--- config.mk ---
export PLATFORM = ihp-sg13g2
export DESIGN_NAME = if_fetch
export DESIGN_NICKNAME = d
export VERILOG_FILES = /design/src/rtl/if_fetch.sv
export SDC_FILE = /design/constraint.sdc
export NUM_CORES = 1
export LEC_CHECK = 0
export BUFFER_PORTS_ARGS = -buffer_cell sg13g2_buf_2
export CORE_MARGIN = 20
export CORE_UTILIZATION = 50
export DETAILED_ROUTE_END_ITERATION = 7
export GPL_TIMING_DRIVEN = 0
export PLACE_DENSITY = 0.81
export SLEW_MARGIN = 20
export SYNTH_ARGS = -nofsm -noshare
export SYNTH_HDL_FRONTEND = slang
export SYNTH_SLANG_ARGS = --single-unit
--- constraint.sdc ---
create_clock -name clk -period 2.79 [get_ports clk]
set_input_delay 0.837 -clock clk [delete_from_list [all_inputs] [get_ports clk]]
set_output_delay 0.837 -clock clk [all_outputs]
set_load 0.005 [all_outputs]
--- src/rtl/if_fetch.sv ---
// Instruction fetch: sequential PC generation, credit-limited imem requests, response queue to ID.
// FETCH_PERF_EN adds perf_fetched/perf_bubbles. ADDR_W/INSTR_W fall back to 32 if config.vh is absent.
`ifndef ADDR_W
`define ADDR_W 32
`endif
`ifndef INSTR_W
`define INSTR_W 32
`endif

module if_fetch #(
    parameter int                 DEPTH    = 2,
    parameter logic [`ADDR_W-1:0] RESET_PC = '0
) (
    input  logic                clk,
    input  logic                areset,
    input  logic                redirect,
    input  logic [`ADDR_W-1:0]  redirect_pc,
    output logic                imem_req,
    output logic [`ADDR_W-1:0]  imem_addr,
    input  logic                imem_ready,
    input  logic                imem_rsp_valid,
    input  logic [`INSTR_W-1:0] imem_rsp_data,
    output logic                id_valid,
    output logic [`ADDR_W-1:0]  id_pc,
    output logic [`INSTR_W-1:0] id_instr,
    input  logic                id_ready
`ifdef FETCH_PERF_EN
    ,
    output logic [31:0]         perf_fetched,
    output logic [31:0]         perf_bubbles
`endif
);

    localparam int AW = `ADDR_W;
    localparam int IW = `INSTR_W;
    localparam int CW = $clog2(DEPTH + 1);
    localparam int PW = (DEPTH > 1) ? $clog2(DEPTH) : 1;

    logic [AW-1:0] fetch_pc, rsp_pc;
    logic [CW-1:0] pend, drop, count;
    logic [PW-1:0] head, tail;
    logic [AW-1:0] pc_mem    [DEPTH];
    logic [IW-1:0] instr_mem [DEPTH];

    logic [CW+1:0] used;
    logic          accept, rsp_stale, push, pop;

    function automatic logic [PW-1:0] next_ptr(input logic [PW-1:0] ptr);
        return (ptr == PW'(DEPTH - 1)) ? '0 : ptr + PW'(1);
    endfunction

    // Every request either in flight (live or stale) or queued holds one credit.
    assign used      = {2'b00, pend} + {2'b00, drop} + {2'b00, count};
    assign imem_req  = !areset && !redirect && (used < (CW+2)'(DEPTH));
    assign imem_addr = fetch_pc;
    assign accept    = imem_req && imem_ready;
    assign rsp_stale = imem_rsp_valid && (drop != '0);
    assign push      = imem_rsp_valid && (drop == '0) && !redirect;
    assign id_valid  = (count != '0);
    assign pop       = id_valid && id_ready && !redirect;
    assign id_pc     = id_valid ? pc_mem[head]    : '0;
    assign id_instr  = id_valid ? instr_mem[head] : '0;

    always_ff @(posedge clk or posedge areset) begin
        if (areset) begin
            fetch_pc <= RESET_PC;
            rsp_pc   <= RESET_PC;
            pend     <= '0;
            drop     <= '0;
            count    <= '0;
            head     <= '0;
            tail     <= '0;
        end else if (redirect) begin
            // Live requests turn stale; a response arriving now retires one of them.
            fetch_pc <= redirect_pc;
            rsp_pc   <= redirect_pc;
            pend     <= '0;
            drop     <= drop + pend - CW'(imem_rsp_valid);
            count    <= '0;
            head     <= '0;
            tail     <= '0;
        end else begin
            if (accept)
                fetch_pc <= fetch_pc + AW'(4);
            if (rsp_stale)
                drop <= drop - CW'(1);
            if (push) begin
                rsp_pc <= rsp_pc + AW'(4);
                tail   <= next_ptr(tail);
            end
            if (pop)
                head <= next_ptr(head);
            pend  <= pend + CW'(accept) - CW'(push);
            count <= count + CW'(push) - CW'(pop);
        end
    end

    always_ff @(posedge clk) begin
        if (push) begin
            pc_mem[tail]    <= rsp_pc;
            instr_mem[tail] <= imem_rsp_data;
        end
    end

`ifdef FETCH_PERF_EN
    always_ff @(posedge clk or posedge areset) begin
        if (areset) begin
            perf_fetched <= '0;
            perf_bubbles <= '0;
        end else begin
            if (pop)
                perf_fetched <= perf_fetched + 32'd1;
            if (id_ready && !id_valid)
                perf_bubbles <= perf_bubbles + 32'd1;
        end
    end
`endif

endmodule

==> results of run 1 <==
[worst register-to-register path, delay by kind of cell, from the launching register on]
kind / cells / stage delay [ns]
buffers and inverters: 9 / 1.39
and+or+nand+nor: 3 / 0.35
muxes: 1 / 0.23
DFF: 1 / 0.17
[synthesized netlist by cell type, types with 7 or more instances]
cell type,number
buf_1,47
and3_1,10
xor2_1,24
nand4_1,26
nor2b_1,11
and2_1,10
a21oi_1,79
nand2b_1,71
nand3_1,40
inv_1,21
nor4_1,13
buf_4,13
xnor2_1,16
buf_2,22
nor2_1,21
a22oi_1,7
mux2_1,153
o21ai_1,41
nand2_1,106
dfrbpq_1,198
nor3_1,12
[logic make-up after synthesis]
kind of cell	count (synthesis)	share of synthesized area [%]
and+or+nand+nor	348	17.1
DFF	198	52.6
muxes	153	15.1
AOI/OAI and AO/OA	135	6.89
buffers and inverters	108	5.13
xor gates and xnor gates	40	3.15
other	1	0.0394
[sequential cells by signal (all words and copies together), names as in the netlist]
signal,count
instr_mem,64
pc_mem,64
imem_addr,31
rsp_pc,31
count,2
drop,2
pend,2
head,1
tail,1
[layout make-up]
class | instances | area, um2 | share of cell area [%]
flip-flops and latches | 198 | 9700 | 42.4
plain buffers | 86 | 824 | 3.60
multi-input cells | 676 | 7790 | 34.0
clock inverters | 6 | 32.7 | 0.143
clock buffers | 49 | 1500 | 6.57
tie cells | 128 | 929 | 4.06
inverters | 22 | 122 | 0.531
repair buffers | 234 | 2000 | 8.72
[how the worst max path moves through the flow]
stage	start	end	slack, ns	cells after the start
detailed placement	imem_rsp_valid	instr_mem[1][29]$_DFFE_PP_	0.07	12
global placement	areset	imem_addr[22]$_DFFE_PP0P_	-0.04	2
finish	head$_DFFE_PP0P_	id_pc[13]	0.23	8
CTS	head$_DFFE_PP0P_	id_pc[13]	0.20	8
floorplan	areset	count[0]$_DFF_PP0_	0.52	1
global route	head$_DFFE_PP0P_	id_pc[13]	0.1	8
[stage by stage]
step	setup TNS, ns	worst slack (ns)	hold slack (ns)
finish	0	0.232	0.316
global route	0	0.0967	0.326
CTS	0	0.200	0.317
detailed placement	0	0.0693	0.309
global placement	-1.47	-0.0403	0.308
floorplan	0	0.524	0.299
[metal layers]
| metal | vias up | wire [um] | GRT usage, % |
|---|---|---|---|
| Metal3 | 295 | 18300 | 15.7 |
| Metal2 | 3798 | 21100 | 25.0 |
| Metal5 | - | 2 | 0 |
| Metal1 | 4249 | - | - |
| Metal4 | 2 | 2140 | 0.718 |
[power by group through the flow]
stage	Sequential [W]	Combinational, W	Clock (W)
floorplan	0.00543	0.00126	0
global placement	0.00552	0.00168	0
detailed placement	0.00556	0.00181	0
CTS	0.00553	0.00183	0.00260
global route	0.00560	0.00201	0.00271
finish	0.00553	0.00183	0.00258
==> results.py, run 1 <==
metrics = {
    "grt": {
        "antenna_found_initial": 0,
        "track_usage_pct": 10.1,
        "grt_pass1_vias": 8575,
        "grt_max_degree": 17,
        "grt_pass1_wl_mm": 62.5,
        "overflow": 0,
    },
    "hold_path": {
        "holdPathEnd": "pc_mem[1][22]$_DFFE_PP_",
        "min_path_type": "reg2reg",
        "min_path_cells": 1,
        "hp-start": "pc_mem[1][22]$_DFFE_PP_",
    },
    "synth": {
        "yosysTopAreaCell": "dfrbpq_1",
        "synth.area.top_cells": "dfrbpq_1, mux2_1, nand2_1",
        "synth_top_area_share_pct": 52.6,
        "synth_seq_area_share_pct": 52.6,
        "yosys_warnings": 1,
        "syn_area_um2": 18400,
        "synth_seq_cells": 198,
        "synth_ff_type": "dfrbpq_1",
        "syn_inst": 983,
        "synth_cell_types": 38,
        "avgSynthCellArea_um2": 18.8,
    },
    "power_and_ir_drop": {
        "ir_drop_v": 0.00825,
        "internal_power_w": 0.00787,
        "p_sw_w": 0.00207,
        "seqPwrFrac_pct": 55.6,
        "comb_power_share_pct": 18.4,
        "p_total_w": 0.00994,
        "p_sw_share_pct": 20.8,
        "clkPwrFrac_pct": 26.0,
        "power_density_nw_per_um2": 434,
        "p_leak_nw": 998,
    },
    "placement": {
        "hpwl_mm": 32.5,
        "place_area_um2": 21400,
        "io_buffer_count": 165,
        "gp_congestion": 0.560,
        "placedCellCount": 1344,
    },
    "cells_and_area": {
        "fin_cells": 1399,
        "drive_gt1_share_pct": 18.9,
        "nNetsFinal": 1465,
        "final_cell_mix": "dfrbpq_1, buf_2, mux2_1",
        "postLayoutCoreUtil_pct": 63.3,
        "n_antenna_cell": 0,
        "stdcell_area_um2": 22900,
        "mostFrequentLayoutCell": "dfrbpq_1",
        "syn_to_final_growth_pct": 24.2,
        "fill_cells": 1724,
    },
    "cts": {
        "cts_hold_repair.buffers": 0,
        "clock_tree.root_cell": "buf_8",
        "path_clk_slew_ns": 0.03,
        "cts_setup_buffers": 0,
        "cts_buffers": 49,
        "clkLatencyLatePin_ns": 0.37,
        "cts_resized": 0,
        "cts_buffer_depth": 3,
        "clock_sinks": 198,
        "cts_tree": "done",
        "h-tree-depth": 5,
    },
    "run_status": {
        "violations": "fanout limit",
        "outcome": "finished with violations",
    },
    "worst_setup_path": {
        "cp.required_ns": 1.95,
        "rr_endpoint": "pc_mem[1][11]$_DFFE_PP_",
        "path_class": "reg2out",
        "r2r_cells": 13,
        "worstSetupStartpointType": "flip-flop",
        "r2r_start": "drop[0]$_DFFE_PP0P_",
        "worstPathMaxFanout": 8,
        "crit_slowest_cell": "buf_1",
        "critPathArrivalTime_ns": 1.72,
        "regToRegSetupSlack_ns": 0.54,
        "critical_path.top_delay_family": "buffers and inverters",
        "cp_slowest_stage_delay_ns": 0.22,
        "crit_buf_inv": 6,
        "endpoint_kind": "output port",
        "path_common_cell": "buf_1",
        "crit_chain": "buf_1, buf_1, buf_1, buf_1, buf_1, nand2_1, a21oi_1, buf_2",
    },
    "floorplan": {
        "core_um2": 36200,
        "die_width_um": 232,
        "die_h_um": 232,
        "row_count": 50,
        "start_util_pct": 50.9,
        "ios": 168,
        "tap_cells": 0,
        "die-area_um2": 53800,
    },
    "detailed_routing": {
        "vias": 8344,
        "wl_per_cell_um": 29.7,
        "vias_per_cell": 5.96,
        "ant_nets": 0,
        "drc": 0,
        "drt_wl_total_mm": 41.6,
        "drt_iter0_drc": 581,
        "drtPass1Iterations": 4,
    },
    "run": {
        "maxCapViolCount": 0,
    },
    "sta": {
        "finClkSkew_ns": 0.00590,
        "period_needed_ns": 2.56,
        "hold_viol": 0,
        "grt_setup_unrepaired": "no",
        "drv_fanout": 1,
        "slew_viol_final": 0,
        "slew_headroom_pct": 85.3,
        "fmax_ghz": 0.391,
        "setup_viol": 0,
        "tightest_slew_ns": 0.368,
        "fin_crit_sh_pct": 91.7,
    },
}
Note: power is estimated with default switching activity, not from simulation.
==> run 2, diff against run 1 <==
--- a/config.mk
+++ b/config.mk
@@ -6,6 +6,7 @@
 export NUM_CORES = 1
 export LEC_CHECK = 0
 export BUFFER_PORTS_ARGS = -buffer_cell sg13g2_buf_2
+export CORE_ASPECT_RATIO = 1.5
 export CORE_MARGIN = 20
 export CORE_UTILIZATION = 50
 export DETAILED_ROUTE_END_ITERATION = 7
==> results.py, run 2 (synthesis gave the netlist of run 1 again) <==
metrics = {
    "sta": {
        "slew_headroom_pct": 80.6,
        "fmax_ghz": 0.391,
        "hold_viol": 0,
        "tns_ns": 0,
        "tightest_slew_ns": 0.488,
        "finClkSkew_ns": 0.0123,
        "drv_fanout": 1,
        "fin_crit_sh_pct": 91.7,
        "setup_viol": 0,
        "grt_setup_unrepaired": "no",
        "slew_viol_final": 0,
        "period_needed_ns": 2.56,
    },
    "cts": {
        "cts_resized": 0,
        "clock_sinks": 198,
        "h-tree-depth": 5,
        "cts_tree": "done",
        "clock_tree.root_cell": "buf_8",
        "cts_buffers": 49,
        "cts_hold_repair.buffers": 0,
        "cts_setup_buffers": 0,
        "clkLatencyLatePin_ns": 0.38,
        "cts_buffer_depth": 3,
        "path_clk_slew_ns": 0.03,
    },
    "floorplan": {
        "ios": 168,
        "die_h_um": 275,
        "tap_cells": 0,
        "start_util_pct": 51.1,
        "row_count": 61,
        "die-area_um2": 54200,
        "die_width_um": 197,
        "core_um2": 36100,
    },
    "worst_setup_path": {
        "regToRegSetupSlack_ns": 0.76,
        "worstSetupStartpointType": "flip-flop",
        "critPathArrivalTime_ns": 1.72,
        "rr_endpoint": "instr_mem[1][14]$_DFFE_PP_",
        "path_class": "reg2out",
        "r2r_start": "drop[0]$_DFFE_PP0P_",
        "endpoint_kind": "output port",
        "worstPathMaxFanout": 8,
        "cp.required_ns": 1.95,
        "r2r_cells": 12,
    },
    "power_and_ir_drop": {
        "power_density_nw_per_um2": 434,
        "ir_drop_v": 0.00491,
        "p_leak_nw": 975,
    },
    "detailed_routing": {
        "ant_nets": 0,
        "wl_per_cell_um": 29.4,
        "vias": 8417,
        "drt_wl_total_mm": 41.2,
        "drtPass1Iterations": 5,
        "drc": 0,
        "vias_per_cell": 6.01,
        "drt_iter0_drc": 518,
    },
    "hold_path": {
        "min_path_cells": 1,
        "hp-start": "pc_mem[0][24]$_DFFE_PP_",
        "holdPathEnd": "pc_mem[0][24]$_DFFE_PP_",
        "min_path_type": "reg2reg",
    },
    "grt": {
        "grt_pass1_vias": 8605,
        "antenna_found_initial": 0,
        "grt_max_degree": 17,
        "overflow": 0,
        "grt_pass1_wl_mm": 62.1,
        "track_usage_pct": 10.1,
    },
    "placement": {
        "place_area_um2": 21400,
        "gp_congestion": 0.544,
        "io_buffer_count": 165,
        "hpwl_mm": 32.6,
    },
    "cells_and_area": {
        "syn_to_final_growth_pct": 24.2,
        "nNetsFinal": 1466,
        "final_cell_mix": "dfrbpq_1, buf_2, mux2_1",
        "stdcell_area_um2": 22900,
        "mostFrequentLayoutCell": "dfrbpq_1",
        "drive_gt1_share_pct": 18.9,
        "n_antenna_cell": 0,
        "top_regs": "instr_mem x64, pc_mem x64",
    },
    "run_status": {
        "violations": "fanout limit",
        "outcome": "finished with violations",
    },
    "run": {
        "maxCapViolCount": 0,
    },
}
run 2: metrics by stage:
step | setup WS (ns) | util [%] | total power, W | hold slack, ns | cells
floorplan | 0.524 | - | 0.00669 | 0.299 | 1110
global placement | -0.0371 | 57.8 | 0.00720 | 0.308 | 1275
detailed placement | 0.227 | 59.2 | 0.00737 | 0.310 | 1345
CTS | 0.216 | 63.5 | 0.00998 | 0.317 | 1400
global route | 0.0837 | 63.5 | 0.0103 | 0.323 | 1400
finish | 0.231 | 63.5 | 0.00994 | 0.314 | 1400
run 2: worst max-delay path by stage:
stage | startpoint | to | slack (ns) | cells past startpoint
floorplan | areset | count[0]$_DFF_PP0_ | 0.52 | 1
global placement | areset | imem_addr[22]$_DFFE_PP0P_ | -0.04 | 2
detailed placement | redirect | instr_mem[1][14]$_DFFE_PP_ | 0.23 | 9
CTS | count[1]$_DFF_PP0_ | id_pc[10] | 0.22 | 8
global route | head$_DFFE_PP0P_ | id_pc[18] | 0.08 | 8
finish | head$_DFFE_PP0P_ | id_pc[18] | 0.23 | 8
run 2: power by group:
group	internal, W	switching, W
Sequential	0.00516	0.000363
Clock	0.00171	0.000877
Combinational	0.000999	0.000831
run 2: final cells by class:
class	count	area (um2)
buffer	86	824
clock buffer	49	1500
clock inverter	6	32.7
fill	1793	13200
inverter	22	122
multi-input combinational	676	7790
sequential	198	9700
tie	128	929
timing repair buffer	235	2000
run 2: metal layers:
metal | global-route usage (%) | wire [um] | part of all wire (%)
Metal4 | 0.892 | 2640 | 6.4
Metal2 | 26.3 | 21800 | 53
Metal3 | 14.5 | 16800 | 41
Metal5 | 0 | 5 | 0.012
run 2: worst max-delay path, stage by stage, from the launching register on:
cell and delay, ns:
dfrbpq_1 0.17, buf_1 0.08, buf_1 0.12, buf_1 0.22, buf_1 0.16, buf_1 0.21
nand2_1 0.09, a21oi_1 0.17, buf_2 0.13
==> run 3, diff against run 2 <==
--- a/config.mk
+++ b/config.mk
@@ -5,13 +5,14 @@
 export SDC_FILE = /design/constraint.sdc
 export NUM_CORES = 1
 export LEC_CHECK = 0
+export ABC_AREA = 1
 export BUFFER_PORTS_ARGS = -buffer_cell sg13g2_buf_2
 export CORE_ASPECT_RATIO = 1.5
 export CORE_MARGIN = 20
-export CORE_UTILIZATION = 50
+export CORE_UTILIZATION = 55
 export DETAILED_ROUTE_END_ITERATION = 7
 export GPL_TIMING_DRIVEN = 0
-export PLACE_DENSITY = 0.81
+export PLACE_DENSITY = 0.88
 export SLEW_MARGIN = 20
 export SYNTH_ARGS = -nofsm -noshare
 export SYNTH_HDL_FRONTEND = slang
==> constraint.sdc (replaced) <==
create_clock -name clk -period 3.1 [get_ports clk]
set_input_delay 0.93 -clock clk [delete_from_list [all_inputs] [get_ports clk]]
set_output_delay 0.93 -clock clk [all_outputs]
set_load 0.005 [all_outputs]
==> results.py, run 3 <==
metrics = {
    "cts": {
        "cts_setup_buffers": 0,
        "cts_hold_repair.buffers": 0,
        "clock_sinks": 198,
        "cts_buffer_depth": 3,
        "cts_resized": 0,
        "path_clk_slew_ns": 0.03,
        "clock_tree.root_cell": "buf_8",
        "cts_tree": "done",
        "cts_buffers": 49,
        "clkLatencyLatePin_ns": 0.37,
        "h-tree-depth": 5,
    },
    "power_and_ir_drop": {
        "ir_drop_v": 0.0105,
        "power_density_nw_per_um2": 387,
        "comb_power_share_pct": 16.2,
        "p_sw_share_pct": 22.7,
        "clkPwrFrac_pct": 26.9,
        "p_sw_w": 0.00195,
        "seqPwrFrac_pct": 57.0,
        "p_leak_nw": 722,
        "internal_power_w": 0.00665,
    },
    "synth": {
        "synth_seq_area_share_pct": 54.9,
        "synth_seq_cells": 198,
        "yosys_warnings": 1,
        "yosysMostFrequentCell": "o21ai_1",
        "syn_area_um2": 17700,
        "synth_cell_types": 23,
        "yosysTopAreaCell": "dfrbpq_1",
        "avgSynthCellArea_um2": 15.2,
        "synth_top_area_share_pct": 54.9,
        "synth_common_cells": "o21ai_1, nand2_1, dfrbpq_1, inv_1, a21oi_1",
        "synth.area.top_cells": "dfrbpq_1, o21ai_1, nand2_1",
        "syn_inst": 1164,
        "synth_ff_type": "dfrbpq_1",
    },
    "sta": {
        "drv_fanout": 1,
        "fin_ws_ns": 0.278,
        "finClkSkew_ns": 0.00886,
        "grt_setup_unrepaired": "no",
        "tightest_slew_ns": 0.314,
        "fin_crit_sh_pct": 91.0,
        "fmax_ghz": 0.354,
        "period_needed_ns": 2.82,
        "hold_viol": 0,
        "setup_viol": 0,
        "slew_viol_final": 0,
        "tns_ns": 0,
        "slew_headroom_pct": 87.5,
    },
    "worst_setup_path": {
        "r2r_cells": 16,
        "path_depth": 16,
        "path_class": "reg2reg",
        "cp_slowest_stage_delay_ns": 0.29,
        "critPathArrivalTime_ns": 3.07,
        "critical_path.top_delay_family": "simple AND/OR/NAND/NOR gates",
        "worstPathMaxFanout": 6,
        "crit_buf_inv": 1,
        "crit_chain": "nand3_1, nor3_1, nand4_1, nor3_2, nand4_1, buf_1, nor3_1, nand4_1, nor3_1, nand4_1, nor3_1, nand3_1, nand2_1, nand2_1, nand2_1, nand2_1",
        "endpoint_kind": "flip-flop",
        "worstSetupStartpointType": "flip-flop",
        "cp.required_ns": 3.35,
        "crit_slowest_cell": "nor3_1",
    },
    "placement": {
        "gp_congestion": 0.547,
        "hpwl_mm": 31.6,
        "io_buffer_count": 167,
        "dp_slack_ns": 0.341,
    },
    "grt": {
        "grt_max_degree": 17,
        "grt_pass1_wl_mm": 61.9,
        "grt_pass1_vias": 9059,
        "track_usage_pct": 11.1,
        "overflow": 0,
        "antenna_found_initial": 0,
    },
    "cells_and_area": {
        "drive_gt1_share_pct": 14.4,
        "final_cell_mix": "o21ai_1, nand2_1, dfrbpq_1",
        "top_regs": "instr_mem x64, pc_mem x64",
        "nNetsFinal": 1659,
        "mostFrequentLayoutCell": "o21ai_1",
        "seq_area_um2": 9700,
        "n_antenna_cell": 0,
        "fill_cells": 1454,
        "multi_input_area_um2": 6440,
        "syn_to_final_growth_pct": 25.8,
    },
    "run": {
        "maxCapViolCount": 0,
    },
    "floorplan": {
        "start_util_pct": 56.2,
        "tap_cells": 0,
        "die_width_um": 186,
        "row_count": 57,
        "core_um2": 31400,
        "die_h_um": 259,
        "ios": 168,
        "die-area_um2": 48300,
    },
    "detailed_routing": {
        "wl_per_cell_um": 25.5,
        "vias_per_cell": 5.90,
        "vias": 9403,
        "drt_wl_total_mm": 40.7,
        "drc": 0,
        "ant_nets": 0,
        "drt_iter0_drc": 757,
        "drtPass1Iterations": 4,
    },
    "hold_path": {
        "min_path_cells": 2,
        "min_path_type": "reg2reg",
    },
    "run_status": {
        "violations": "fanout limit",
        "outcome": "finished with violations",
    },
}
run 3: final timing paths:
check / start / to / slack (ns)
setup reg to reg: imem_addr[2]$_DFFE_PP0P_ / imem_addr[31]$_DFFE_PP0P_ / 0.28
hold / removal: instr_mem[1][3]$_DFFE_PP_ / instr_mem[1][3]$_DFFE_PP_ / 0.29
setup / recovery: imem_addr[2]$_DFFE_PP0P_ / imem_addr[31]$_DFFE_PP0P_ / 0.28
max in group asynchronous: areset / imem_addr[12]$_DFFE_PP0P_ / 1.52
hold reg to reg: instr_mem[1][3]$_DFFE_PP_ / instr_mem[1][3]$_DFFE_PP_ / 0.29
min in group asynchronous: areset / rsp_pc[0]$_DFFE_PP0P_ / 1.02
run 3: routing by layer:
layer / GRT usage (%) / up-vias / wire length [um]
Metal4: 0.766 / 2 / 2810
Metal1: - / 4719 / -
Metal2: 29.4 / 4270 / 21300
Metal5: 0 / - / 18
Metal3: 15.6 / 412 / 16500
run 3: power by group through the flow:
stage          sequential, W  clock, W  combinational (W)
3_3_place_gp         0.00489         0            0.00124
2_1_floorplan        0.00484         0           0.000851
3_5_place_dp         0.00492         0            0.00137
5_1_grt              0.00495   0.00243            0.00157
6_report             0.00490   0.00231            0.00139
4_1_cts              0.00489   0.00232            0.00139
run 3: final cells by class:
cell class | instances | share of cell area, %
buffer | 77 | 2.59
inverter | 170 | 4.20
tie | 128 | 4.18
multi-input combinational | 718 | 29.0
timing repair buffer | 247 | 9.44
clock inverter | 6 | 0.147
clock buffer | 49 | 6.77
sequential | 198 | 43.7
run 3: per-stage QoR:
step / total power, W / area, um2 / utilization, % / cells / hold WS [ns]
detailed placement: 0.00628 / 20700 / 65.7 / 1537 / 0.281
global placement: 0.00613 / 20100 / 63.9 / 1458 / 0.277
CTS: 0.00860 / 22200 / 70.6 / 1592 / 0.289
floorplan: 0.00569 / 18600 / - / 1291 / 0.268
finish: 0.00860 / 22200 / 70.6 / 1593 / 0.288
global route: 0.00896 / 22200 / 70.6 / 1593 / 0.298
run 3: cells by family after synthesis:
logic type | after synthesis | synth area share (%)
AO/OA/AOI/OAI | 386 | 20.3
XOR/XNOR | 31 | 2.55
buffers and inverters | 247 | 8.54
flip-flops | 198 | 54.9
other | 1 | 0.0411
AND/OR/NAND/NOR | 301 | 13.6
run 3: tightest hold or removal path: cells and delay by family, from the launching register on:
family	cells	cell delay (ns)
and+or+nand+nor	1	0.04
DFF	1	0.18
AOI/OAI and AO/OA	1	0.04
